`config.mk`:
```
export PLATFORM = ihp-sg13g2
export DESIGN_NAME = add_serial_feeder
export DESIGN_NICKNAME = d
export VERILOG_FILES = /design/src/rtl/add_serial_feeder_pkg.sv /design/src/rtl/add_serial_feeder_obuf.sv /design/src/rtl/add_serial_feeder.sv
export SDC_FILE = /design/constraint.sdc
export NUM_CORES = 1
export LEC_CHECK = 0
export ABC_AREA = 1
export BUFFER_PORTS_ARGS = -buffer_cell sg13g2_buf_2
export CORE_UTILIZATION = 51
export DETAILED_ROUTE_END_ITERATION = 12
export GPL_TIMING_DRIVEN = 0
export PLACE_DENSITY = 0.92
export SYNTH_ARGS = -nofsm -noshare
export SYNTH_HDL_FRONTEND = slang
export SYNTH_SLANG_ARGS = --single-unit
```
`constraint.sdc`:
```
create_clock -name clk -period 1.05 [get_ports clk]
set_input_delay 0.1575 -clock clk [delete_from_list [all_inputs] [get_ports clk]]
set_output_delay 0.1575 -clock clk [all_outputs]
set_load 0.01 [all_outputs]
```
`src/rtl/add_serial_feeder_pkg.sv`:
```
// Shared definitions for the add_serial_feeder operand sequencer.
package add_serial_feeder_pkg;

  localparam int WIDTH_DEF      = 8;
  localparam int ADD_CYCLES_DEF = 9;

  typedef enum logic [2:0] {
    S_IDLE    = 3'd0,
    S_GOT_A   = 3'd1,
    S_LAUNCH  = 3'd2,
    S_WAIT    = 3'd3,
    S_CAPTURE = 3'd4
  } state_e;

  // Wait counter must hold ADD_CYCLES-1 without overflow.
  function automatic int cnt_width(input int cycles);
    return $clog2(cycles + 1);
  endfunction

endpackage

```
`src/rtl/add_serial_feeder_obuf.sv`:
```
// Single-entry valid/ready result buffer; a load on the pop edge refills it.
module add_serial_feeder_obuf
  import add_serial_feeder_pkg::*;
#(
  parameter int WIDTH = WIDTH_DEF
) (
  input  logic             clk,
  input  logic             rst,
  input  logic             load_i,
  input  logic [WIDTH-1:0] data_i,
  input  logic             pop_i,
  output logic             valid_o,
  output logic [WIDTH-1:0] data_o
);

  logic             valid_q, valid_d;
  logic [WIDTH-1:0] data_q, data_d;

  // Next-state: load wins over pop so a same-edge capture keeps valid set.
  always_comb begin
    valid_d = valid_q;
    data_d  = data_q;
    if (load_i) begin
      valid_d = 1'b1;
      data_d  = data_i;
    end else if (valid_q && pop_i) begin
      valid_d = 1'b0;
    end else begin
      valid_d = valid_q;
    end
  end

  // Buffer registers.
  always_ff @(posedge clk or posedge rst) begin
    if (rst) begin
      valid_q <= 1'b0;
      data_q  <= '0;
    end else begin
      valid_q <= valid_d;
      data_q  <= data_d;
    end
  end

  assign valid_o = valid_q;
  assign data_o  = data_q;

endmodule

```
`src/rtl/add_serial_feeder.sv`:
```
// Pairs incoming bytes into operands, launches the bit-serial adder, waits
// a fixed number of cycles and hands the sum to a one-entry result buffer.
module add_serial_feeder
  import add_serial_feeder_pkg::*;
#(
  parameter int WIDTH      = WIDTH_DEF,
  parameter int ADD_CYCLES = ADD_CYCLES_DEF
) (
  input  logic             clk,
  input  logic             rst,
  input  logic             in_valid,
  output logic             in_ready,
  input  logic [WIDTH-1:0] in_data,
  output logic [WIDTH-1:0] add_a,
  output logic [WIDTH-1:0] add_b,
  output logic             add_en,
  input  logic [WIDTH-1:0] add_sum,
  output logic             res_valid,
  input  logic             res_ready,
  output logic [WIDTH-1:0] res_data,
  output logic             busy
);

  localparam int CW = cnt_width(ADD_CYCLES);

  state_e           state_q;
  logic [WIDTH-1:0] add_a_q, add_b_q;
  logic             add_en_q;
  logic [CW-1:0]    cnt_q;
  logic             xfer_s, cap_s, res_valid_s;

  assign in_ready = (state_q == S_IDLE) || (state_q == S_GOT_A);
  assign xfer_s   = in_valid && in_ready;
  assign cap_s    = (state_q == S_CAPTURE) && (!res_valid_s || res_ready);

  // Sequencer FSM; add_en is set on entry to LAUNCH so it is a clean flop output.
  always_ff @(posedge clk or posedge rst) begin
    if (rst) begin
      state_q  <= S_IDLE;
      add_a_q  <= '0;
      add_b_q  <= '0;
      add_en_q <= 1'b0;
      cnt_q    <= '0;
    end else begin
      add_en_q <= 1'b0;
      case (state_q)
        S_IDLE: begin
          if (xfer_s) begin
            add_a_q <= in_data;
            state_q <= S_GOT_A;
          end
        end
        S_GOT_A: begin
          if (xfer_s) begin
            add_b_q  <= in_data;
            add_en_q <= 1'b1;
            state_q  <= S_LAUNCH;
          end
        end
        S_LAUNCH: begin
          cnt_q   <= CW'(ADD_CYCLES - 1);
          state_q <= S_WAIT;
        end
        S_WAIT: begin
          if (cnt_q == '0) begin
            state_q <= S_CAPTURE;
          end else begin
            cnt_q <= cnt_q - CW'(1);
          end
        end
        S_CAPTURE: begin
          if (cap_s) begin
            state_q <= S_IDLE;
          end
        end
        default: begin
          state_q <= S_IDLE;
        end
      endcase
    end
  end

  add_serial_feeder_obuf #(
    .WIDTH (WIDTH)
  ) u_obuf (
    .clk     (clk),
    .rst     (rst),
    .load_i  (cap_s),
    .data_i  (add_sum),
    .pop_i   (res_ready),
    .valid_o (res_valid_s),
    .data_o  (res_data)
  );

  assign res_valid = res_valid_s;
  assign add_a     = add_a_q;
  assign add_b     = add_b_q;
  assign add_en    = add_en_q;
  assign busy      = (state_q != S_IDLE);

endmodule

```
Word level (Yosys, flattened, before mapping)
Index checks and enable logic that the tools add are counted.
{"block": "classes", "n_addsub": 1, "multipliers": 0, "div": 0, "order_cmp": 0, "n_eq_ne": 9, "shifts": 0, "n_mux": 11, "n_bitwise": 0, "reduce_logical": 15}
{"op": "3-bit case mux with 5 select lines", "count": 1}
{"op": "3-bit two-way mux", "count": 4}
{"op": "2-bit inequality test, second input constant", "count": 5}
{"op": "4-bit case mux with 2 select lines", "count": 1}
{"op": "3-bit by 2-bit == test with 1-bit output, second input constant", "count": 2}
{"op": "2-bit AND reduction", "count": 3}
{"op": "4-bit zero test", "count": 1}
{"op": "1-bit two-way mux", "count": 4}
{"op": "4-bit two-way mux", "count": 1}
{"op": "4-bit AND reduction", "count": 1}
{"op": "2-bit nonzero test", "count": 2}
{"op": "4-bit by 1-bit subtractor with 4-bit output, second input constant", "count": 1}
{"op": "3-bit by 1-bit == test with 1-bit output, second input constant", "count": 1}
{"op": "3-bit == test, second input constant", "count": 1}
{"op": "1-bit logical AND", "count": 3}
{"op": "3-bit zero test", "count": 1}
{"op": "3-bit nonzero test", "count": 1}
{"op": "1-bit logical OR", "count": 2}
{"op": "1-bit zero test", "count": 1}
{"block": "word_totals", "ff_bits": 33, "latchBits": 0, "ram_bits": 0, "romBits": 0, "inputBits": 20, "n_memories": 0}

Depth between registers and ports, before layout
Gate-level depths: netlist of run 1.
{"block": "logic_depth", "depth_word": 5, "mapped_depth": 7}

Modules after synthesis
Synthesis of run 1 repeated with hierarchy kept, for this count alone.
{"block": "unflattened", "hier_cells": 159, "area_unflattened_um2": 2748.8}
{"module": "add_serial_feeder", "instances": 1, "cells_per_inst": 120, "area_per_inst_um2": 1970.4, "seq_area_each_um2": 1175.7}
{"module": "add_serial_feeder_obuf", "instances": 1, "cells_per_inst": 39, "area_per_inst_um2": 778.4, "seq_area_each_um2": 440.9}

Least setup slack after synthesis of run 1
OpenSTA, ideal clock, no wires.
{"block": "synth_path", "path_kind": "flip-flop to flip-flop", "start": "register state_q[1]", "end": "register add_b_q[0], in the netlist add_b[0]", "setup_time_ns": 0.126, "t_arrival_ns": 0.672, "slack_ns": 0.252, "path_stages_with_launch": 6, "path_buffers": 2, "synth_period_minus_slack_ns": 0.798, "path_cell_list": "dfrbpq_1 nor2_2 nand3_1 buf_4 buf_16 o21ai_1"}
{"block": "synth_between", "elab_chain_cells": 4, "word_cells_on_any_way": 5}
{"element": "from (decl)", "line": "add_serial_feeder.sv:26", "rtl": "state_e state_q;"}
{"element": "from (signal assigned)", "line": "add_serial_feeder.sv:39", "rtl": "state_q <= S_IDLE;"}
{"element": "from (signal assigned)", "line": "add_serial_feeder.sv:50", "rtl": "state_q <= S_GOT_A;"}
{"element": "from (signal assigned)", "line": "add_serial_feeder.sv:57", "rtl": "state_q <= S_LAUNCH;"}
{"element": "3-bit by 1-bit == test with 1-bit output / 3-bit zero test (equally long branches)", "line": "add_serial_feeder.sv:32", "rtl": "assign in_ready = (state_q == S_IDLE) || (state_q == S_GOT_A);"}
{"element": "1-bit logical OR *", "line": "add_serial_feeder.sv:32"}
{"element": "net in_ready", "line": "add_serial_feeder.sv:12", "rtl": "output logic in_ready,"}
{"element": "1-bit logical AND *", "line": "add_serial_feeder.sv:33", "rtl": "assign xfer_s = in_valid && in_ready;"}
{"element": "2-bit AND reduction (no source line) *"}
{"element": "to (signal assigned)", "line": "add_serial_feeder.sv:55", "rtl": "add_b_q <= in_data;"}
{"element": "to (decl)", "line": "add_serial_feeder.sv:27", "rtl": "logic [WIDTH-1:0] add_a_q, add_b_q;"}
The timed path passes the listed nets; every way through them passes the cells marked *.
A chain may end at the register's enable or synchronous reset.

Worst setup path after layout of run 1
{"block": "layout_path", "start": "register state_q[2]", "end": "register add_b_q[3], in the netlist add_b[3]"}
{"block": "layout_between", "elab_chain_cells": 4, "word_cells_on_any_way": 5}
{"element": "3-bit by 1-bit == test with 1-bit output / 3-bit zero test (equally long branches)", "line": "add_serial_feeder.sv:32, add_serial_feeder.sv:46"}
{"element": "1-bit logical OR", "line": "add_serial_feeder.sv:32"}
{"element": "1-bit logical AND", "line": "add_serial_feeder.sv:33"}
{"element": "2-bit AND reduction (no source line) *"}
Every way passes the cells marked *; elsewhere a longest branch is shown, timed or not.

==> metrics.txt, run 1 <==
NumNets Final=~230; GP Congestion=0.5225; hold_buf cts=0; RSZ-0062 raised after global routing=false; routed wire length=approximately 4.8 mm; initial antenna violation count=0; worst-margin pin slew=0.2303 ns; status=completed; worst skew pair latency=~0.22 ns; #FFs+latches synth=33; # rows=18; Initial DRT Pass Iterations=4; vias in the first global route=approximately 1100; Worst Reg-to-Reg Cells=6; Top FF cell, synth=dfrbpq_1; part of the cycle the worst path needs=0.9374; post-DP HPWL=3.804 mm; die width=between 100 and 150 µm; Worst EP arrival=between 1 and 1.5 ns; ratio of cells with drive above 1 in the final layout=0.3286; drt wl/cell=around 22 µm; Root Buffer=buf_4; vias per cell=slightly above 5; # setup viols final=0; CP Max Fanout=8; crit path kind=reg -> reg; top cells by count, synth=33 x dfrbpq_1, 29 x nand2_1, 20 x inv_1, 20 x o21ai_1, 8 x mux2_1; Final Max Slew Viols=0; Crit. End Element=flop; # port buffers=47; CTS buffer count=9; Fmax achieved=1016 MHz; residual DRC count=0; CTS tree=built; first-pass GRT wire length=7.336 mm; die height=106.5 µm; Area Overhead vs Synth=25.52%; DRT iter0 DRCs=72; worst hold path class=in -> reg; most frequent cell after synthesis=dfrbpq_1; total gr overflow=0; core area=between 4000 and 5000 µm²; post-synth top area share=0.6196; Antenna Nets Post-Route=0; Hold Violations, Final=0; largest net degree at the start of global routing=9; placed cell area=about 3100 µm²; deepest clock path buffer count=2; CTS sink cnt=33; Power Total=~0.0047 W; synthesized netlist cell count=between 100 and 150; max incr delay on CP=0.22 ns; post-synthesis cell type count=17; Syn Std Cell Area=2609 µm²; synthesized area per cell=roughly 19 µm²; worst vdd ir=just over 50 mV; max-fanout violation count=0; IO Pins=48; Vias=about 1100; Yosys top cell by area=dfrbpq_1; Slew Limit Headroom=0.9081; DIE AREA=about 11000 µm²; power per cell area=between 1000 and 1500 nW/µm²; synthesized net count=between 150 and 200; Required @ worst endpoint=between 1 and 1.5 ns; Final Cell Area=3275 µm²; n_diodes=0; register area share after synthesis=0.6196; Final Skew=0.003004 ns; Worst-path clk slew=0.04 ns; critical path launch point type=flop; slowest CP cell=dfrbpq_1; largest cells by area after synthesis=dfrbpq_1 62%, nand2_1 8.1%, o21ai_1 7.0%, mux2_1 5.6%, inv_1 4.2%; GRT Total Usage=0.06321; minimum clock period=~0.98 ns; leakage=118.3 nW; Initial Util=0.5398; number of tapcells=0; Hold Crit Depth=3; max-cap violation count=0; synth warn=1; CP Cell Sequence=nor2_2, nand3_1, buf_4, buf_16, buf_2, o21ai_1; htree depth=3
power breakdown:
part | internal, W | total, W | switching, W
sequential | 0.00250 | 0.00273 | 0.000224
clock | 0.000333 | 0.000636 | 0.000303
combinational | 0.000672 | 0.00138 | 0.000709
state kept, by name (all words and copies together), names as in the netlist:
name / count
add_en: 1
u_obuf.data_o: 8
state_q: 3
add_b: 8
u_obuf.valid_o: 1
add_a: 8
cnt_q: 4
final timing paths:
| check | endpoint | slack (ns) | start |
|---|---|---|---|
| setup / recovery | add_b[3] | 0.07 | state_q[2] |
| hold / removal | add_a[6] | 0.12 | in_data[6] |
| setup reg to reg | add_b[3] | 0.07 | state_q[2] |
| hold reg to reg | add_a[2] | 0.29 | add_a[2] |
| max in group asynchronous | add_b[1] | 0.45 | rst |
| min in group asynchronous | cnt_q[3] | 0.30 | rst |
routing by layer:
layer / wire [µm] / vias to the layer above / track usage
Metal1: - / 616 / -
Metal2: 2573 / 457 / 0.1620
Metal3: 2201 / 2 / 0.09849
Metal4: 17 / 0 / 0
Metal5: 0 / - / 0
cells by family (layout without fill, tap and decap cells):
kind of cell,after synthesis,in the layout,share of synthesized area
mux,8,8,0.05563
simple gates,52,52,0.1627
compound gates,23,23,0.07997
buf+inv,25,97,0.08206
flops,33,33,0.6196
cell type report:
| type | count | area, µm² |
|---|---|---|
| repair buffers | 56 | 495.3 |
| plain buffers | 4 | 97.98 |
| clock buffers | 9 | 130.6 |
| clock inverters | 7 | 38.10 |
| multi-input cells | 83 | 778.4 |
| fillers | 238 | 1559 |
| flip-flops and latches | 33 | 1618 |
| inverters | 21 | 116.1 |
layout by cell type, fill, tap and decap left out:
cell       n
buf_2     49
dfrbpq_1  32
nand2_1   29
inv_1     27
o21ai_1   20
buf_4     11
mux2_1     8
nand3_1    7
buf_1      7
nor2_1     6
nand2_2    3
a21oi_1    3
nor2_2     2
nor2b_1    2
nand2b_1   2
inv_2      1
buf_16     1
buf_8      1
nor3_2     1
dfrbpq_2   1
timing repair:
action                     4_1_cts  5_1_grt
gates resized for setup          1        2
setup endpoints to repair        7        7
setup buffers                    2        0
pin swaps                        1        0
critical path: cells and delay by family (launching register included):
| family | cells | cell delay (ns) |
|---|---|---|
| buffers and inverters | 3 | 0.31 |
| DFF | 1 | 0.22 |
| and+or+nand+nor | 2 | 0.20 |
| AOI/OAI and AO/OA | 1 | 0.11 |
through the flow:
stage	hold WS [ns]	instances	worst slack, ns	TNS [ns]	util
2_1_floorplan	0.2678	141	0.1128	0	-
3_5_place_dp	0.2808	195	-0.01553	-0.07801	0.6385
4_1_cts	0.1197	213	0.01852	0	0.6768
3_3_place_gp	0.2770	188	-0.1195	-3.814	0.6280
6_report	0.1246	213	0.06576	0	0.6776
5_1_grt	0.1159	213	0.005803	0	0.6776
(Power assumes the default switching activity.)
==> run 2, diff against run 1 <==
--- a/config.mk
+++ b/config.mk
@@ -7,6 +7,7 @@
 export LEC_CHECK = 0
 export ABC_AREA = 1
 export BUFFER_PORTS_ARGS = -buffer_cell sg13g2_buf_2
+export CORE_MARGIN = 20
 export CORE_UTILIZATION = 51
 export DETAILED_ROUTE_END_ITERATION = 12
 export GPL_TIMING_DRIVEN = 0
==> run 2 against run 1 <==
Compared with the run above: register-to-register slack improved by 0.02 ns; clock-buffer cell count unchanged; wire length rose by 0.35%; power is 0.39% lower; sequential cell count is the same; sequential share of layout area is the same; final cell count is the same; first-iteration DRC count shrank 26%; non-clock buffer count unchanged; critical path depth did not move; clock skew up 0.0018 ns; setup slack improved by 0.021 ns; highest routed layer unchanged.
==> metrics.txt, run 2 (synthesis results as in run 1) <==
routed wl Metal3=2.180 mm; minimum clock period=around 0.96 ns; total gr overflow=0; placed cell area=around 3000 µm²; Fmax achieved=1038 MHz; drt wl/cell=approximately 23 µm; vias per cell=a little over 5; leakage=between 100 and 150 nW; residual DRC count=0; GP Congestion=0.5423; DIE AREA=between 10000 and 15000 µm²; largest net degree at the start of global routing=9; GRT Total Usage=0.05694; number of tapcells=0; Max Used Layer=Metal4; Metal2 WL=2.534 mm; # port buffers=47; Crit. End Element=flop; routed length on Metal4=roughly 94 µm; CTS tree=built; first-pass GRT wire length=between 7 and 8 mm; deepest clock path buffer count=2; CTS sink cnt=33; critical path launch point type=flop; Root Buffer=buf_4; CP Max Fanout=8; # rows=18; Final Cell Area=around 3300 µm²; die width=between 100 and 150 µm; Worst EP arrival=approximately 1.1 ns; Worst-path clk slew=about 0.040 ns; worst skew pair latency=between 0.2 and 0.25 ns; die height=between 100 and 150 µm; vias in the first global route=~1100; Hold Violations, Final=0; Slew Limit Headroom=0.9071; ratio of cells with drive above 1 in the final layout=0.3286; core area=4834 µm²; Final Max Slew Viols=0; status=completed; Final Skew=0.004770 ns; DRT iter0 DRCs=53; NumNets Final=228; Antenna Nets Post-Route=0; IO Pins=48; n_diodes=0; max-fanout violation count=0; worst-margin pin slew=~0.23 ns; routed wire length=4.809 mm; Initial Util=0.5398; power per cell area=1443 nW/µm²; Vias=between 1000 and 1500; part of the cycle the worst path needs=0.9173; # setup viols final=0; Initial DRT Pass Iterations=4; post-DP HPWL=around 3.8 mm; most common cell after layout, fill and taps aside=buf_2; worst hold path class=in -> reg; most frequent cells in the layout=49 x buf_2, 32 x dfrbpq_1, 29 x nand2_1; Area Overhead vs Synth=25.52%; max-cap violation count=0; crit path kind=reg -> reg; worst vdd ir=7.335 mV; CTS buffer count=9; htree depth=3; initial antenna violation count=0; Final TNS setup=0 ns; Required @ worst endpoint=~1.1 ns
-- run 2: per-layer routing --
layer | vias to the layer above | GRT usage
Metal1 | 617 | -
Metal2 | 457 | 0.1486
Metal3 | 17 | 0.08726
Metal4 | 0 | 0
Metal5 | - | 0
-- run 2: final cells by class --
cell class              instances  area, µm²
repair buffers                 56      495.3
inverters                      21      116.1
clock buffers                   9      130.6
fillers                       235       1559
flip-flops and latches         33       1618
clock inverters                 7      38.10
multi-input cells              83      778.4
plain buffers                   4      97.98
-- run 2: final timing paths --
check | slack (ns) | end | start | depth (start not counted)
max reg2reg | 0.09 | add_b[7] | state_q[2] | 6
min | 0.14 | u_obuf.data_o[2] | add_sum[2] | 2
max | 0.09 | add_b[7] | state_q[2] | 6
max in group asynchronous | 0.21 | add_a[0] | rst | 5
min in group asynchronous | 0.28 | u_obuf.data_o[7] | rst | 3
min reg2reg | 0.29 | add_b[5] | add_b[5] | 2
-- run 2: report_power, final --
group	total, W	switching [W]	internal, W
logic	0.00137	0.000703	0.000672
registers	0.00272	0.000219	0.00250
clock network	0.000630	0.000296	0.000333
total	0.00473	0.00122	0.00351
-- run 2: timing repair --
item,CTS,global route
gates resized for setup,1,2
hold buffers,0,0
setup buffers,0,2
setup endpoints to repair,2,12
pin swaps,0,1
-- run 2: worst max-delay path, cell delays in order (launching register included) --
cell	delay, ns
dfrbpq_1	0.22
nor2_2	0.12
nand3_1	0.10
buf_4	0.12
buf_16	0.08
buf_2	0.11
o21ai_1	0.09
-- run 2: per-stage QoR --
step / instances / util / hold WS [ns] / power [W] / setup WS, ns
3_3_place_gp: 188 / 0.6280 / 0.2762 / 0.004034 / -0.1231
4_1_cts: 211 / 0.6738 / 0.1278 / 0.004750 / 0.008737
5_1_grt: 213 / 0.6776 / 0.1154 / 0.004990 / -0.008868
3_5_place_dp: 195 / 0.6385 / 0.2803 / 0.004111 / -0.009810
6_report: 213 / 0.6776 / 0.1361 / 0.004725 / 0.08688
2_1_floorplan: 141 / - / 0.2678 / 0.003501 / 0.1128
==> run 3, diff against run 2 <==
--- a/config.mk
+++ b/config.mk
@@ -11,7 +11,7 @@
 export CORE_UTILIZATION = 51
 export DETAILED_ROUTE_END_ITERATION = 12
 export GPL_TIMING_DRIVEN = 0
-export PLACE_DENSITY = 0.92
+export PLACE_DENSITY = 0.88
 export SYNTH_ARGS = -nofsm -noshare
 export SYNTH_HDL_FRONTEND = slang
 export SYNTH_SLANG_ARGS = --single-unit
==> run 3 against run 2 <==
Compared with the run above: first-iteration DRC count rose by 23%; sequential cell count did not move; sequential share of layout area rose by 0.11 points; power rose by 1.6%; design area did not move; register-to-register slack barely moved; maximum frequency rose by 0.12%; core utilization did not move; worst hold slack got worse by 0.0075 ns; sequential power barely moved; critical path depth did not move; clock power rose by 0.8%; critical path type unchanged.
==> metrics.txt, run 3 (synthesis results as in run 1) <==
worst vdd ir=8.759 mV; Sw Ratio=0.2679; Fmax achieved=1040 MHz; ratio of cells with drive above 1 in the final layout=0.3491; Reg power frac=0.571; worst hold path class=in -> reg; max-cap violation count=0; Area Overhead vs Synth=25.52%; Filler cells=225; Slew Limit Headroom=0.9062; max-fanout violation count=0; CTS buffer count=9; initial antenna violation count=0; DIE AREA=12440 µm²; Initial Util=0.5398; Required @ worst endpoint=between 1 and 1.5 ns; vias in the first global route=about 1300; CP Max Fanout=8; core area=slightly below 5000 µm²; hold_buf cts=0; CTS tree=built; Final Hold Slack=about 0.13 ns; NumNets Final=227; crit path kind=reg -> reg; Vias=between 1000 and 1500; Initial DRT Pass Iterations=4; part of the cycle the worst path needs=0.9162; Worst-path clk slew=0.04 ns; GP Congestion=about 0.56; max incr delay on CP=between 0.2 and 0.25 ns; DRT iter0 DRCs=65; number of tapcells=0; minimum clock period=0.9620 ns; routed wire length=~5.3 mm; Combinational Power Share=0.297; Final Skew=approximately 0.0043 ns; # setup viols final=0; largest net degree at the start of global routing=9; RSZ-0062 raised after global routing=false; vias per cell=5.552; # rows=18; Hold Violations, Final=0; # port buffers=47; deepest clock path buffer count=2; IO Pins=48; dpl cells=195; CTS sink cnt=33; worst-margin pin slew=approximately 0.24 ns; Pint=between 0.003 and 0.004 W; power per cell area=~1500 nW/µm²; residual DRC count=0; most common cell after layout, fill and taps aside=buf_2; Clk pwr share=0.132; post-DP HPWL=~4.2 mm; Antenna Nets Post-Route=0; slowest CP cell=dfrbpq_2; Final Max Slew Viols=0; Cell Count, Final, Fillers Out=212; Worst EP arrival=around 1.0 ns; die width=~110 µm; GRT Total Usage=0.06473; Root Buffer=buf_4; die height=~110 µm; status=completed; drt wl/cell=about 25 µm; total gr overflow=0; Crit. End Element=flop; most frequent cells in the layout=50 x buf_2, 30 x dfrbpq_1, 29 x nand2_1; htree depth=3; first-pass GRT wire length=about 8.5 mm; worst skew pair latency=roughly 0.22 ns; n_diodes=0; leakage=about 120 nW; CP Cell Sequence=nor2_2, nand3_1, buf_4, buf_16, buf_2, o21ai_1; Net Sw Power=0.001286 W; critical path launch point type=flop
run 3: cell types whose count changed in the layout (fill, tap and decap cells not counted):
cell / before / now
dfrbpq_2: 1 / 3
inv_2: 1 / 2
dfrbpq_1: 32 / 30
inv_1: 27 / 26
buf_2: 49 / 50
buf_1: 7 / 5
run 3: metal layers:
| layer | share of wire | vias to the layer above | track usage | wire length [µm] |
|---|---|---|---|---|
| Metal5 | 0 | - | 0 | 0 |
| Metal4 | 0.030 | 0 | 0.003127 | 159 |
| Metal3 | 0.44 | 33 | 0.1003 | 2355 |
| Metal2 | 0.53 | 537 | 0.1642 | 2827 |
| Metal1 | - | 607 | - | - |
run 3: path summary, 6_finish.rpt:
check                           start  endpoint  slack (ns)  cells after the start
min                        in_data[5]  add_a[5]        0.13                      3
max reg2reg                state_q[1]  add_b[2]        0.09                      6
max                        state_q[1]  add_b[2]        0.09                      6
min reg2reg                  add_a[3]  add_a[3]        0.29                      2
max in group asynchronous         rst  cnt_q[1]        0.35                      4
min in group asynchronous         rst  cnt_q[3]        0.28                      3
run 3: what timing repair did:
item                                    CTS  global route
endpoints found under the hold margin     0             0
gates resized for setup                   2             4
pin swaps                                 1             0
endpoints found under the setup margin   12             9
setup buffers                             1             0
run 3: worst max-delay path, delay by kind of cell (launching register included):
kind | cells | cell delay, ns
buf+inv | 3 | 0.32
flops | 1 | 0.21
simple gates | 2 | 0.18
compound gates | 1 | 0.11
run 3: layout make-up:
cell class | instances | area (µm²) | share of cell area
flip-flops and latches | 33 | 1622 | 0.4953
multi-input cells | 83 | 778.4 | 0.2377
repair buffers | 55 | 489.9 | 0.1496
clock buffers | 9 | 130.6 | 0.03989
inverters | 21 | 117.9 | 0.03601
plain buffers | 4 | 97.98 | 0.02992
clock inverters | 7 | 38.10 | 0.01163
run 3: power by group through the flow:
stage	combinational (W)	sequential, W	clock [W]
2_1_floorplan	0.000711	0.00279	0
3_3_place_gp	0.00132	0.00272	0
6_report	0.00142	0.00274	0.000635
5_1_grt	0.00158	0.00279	0.000712
3_5_place_dp	0.00141	0.00275	0
4_1_cts	0.00144	0.00274	0.000658
run 3: per-stage QoR:
| stage | TNS [ns] | instance area [µm²] | util | total power [W] | setup slack (ns) |
|---|---|---|---|---|---|
| 2_1_floorplan | 0 | 2609 | - | 0.003501 | 0.1128 |
| 3_3_place_gp | -3.344 | 3035 | 0.6280 | 0.004032 | -0.1047 |
| 3_5_place_dp | -0.3253 | 3086 | 0.6385 | 0.004155 | -0.05552 |
| 4_1_cts | 0 | 3268 | 0.6761 | 0.004832 | 0.01913 |
| 5_1_grt | 0 | 3275 | 0.6776 | 0.005078 | 0.01378 |
| 6_report | 0 | 3275 | 0.6776 | 0.004799 | 0.08801 |
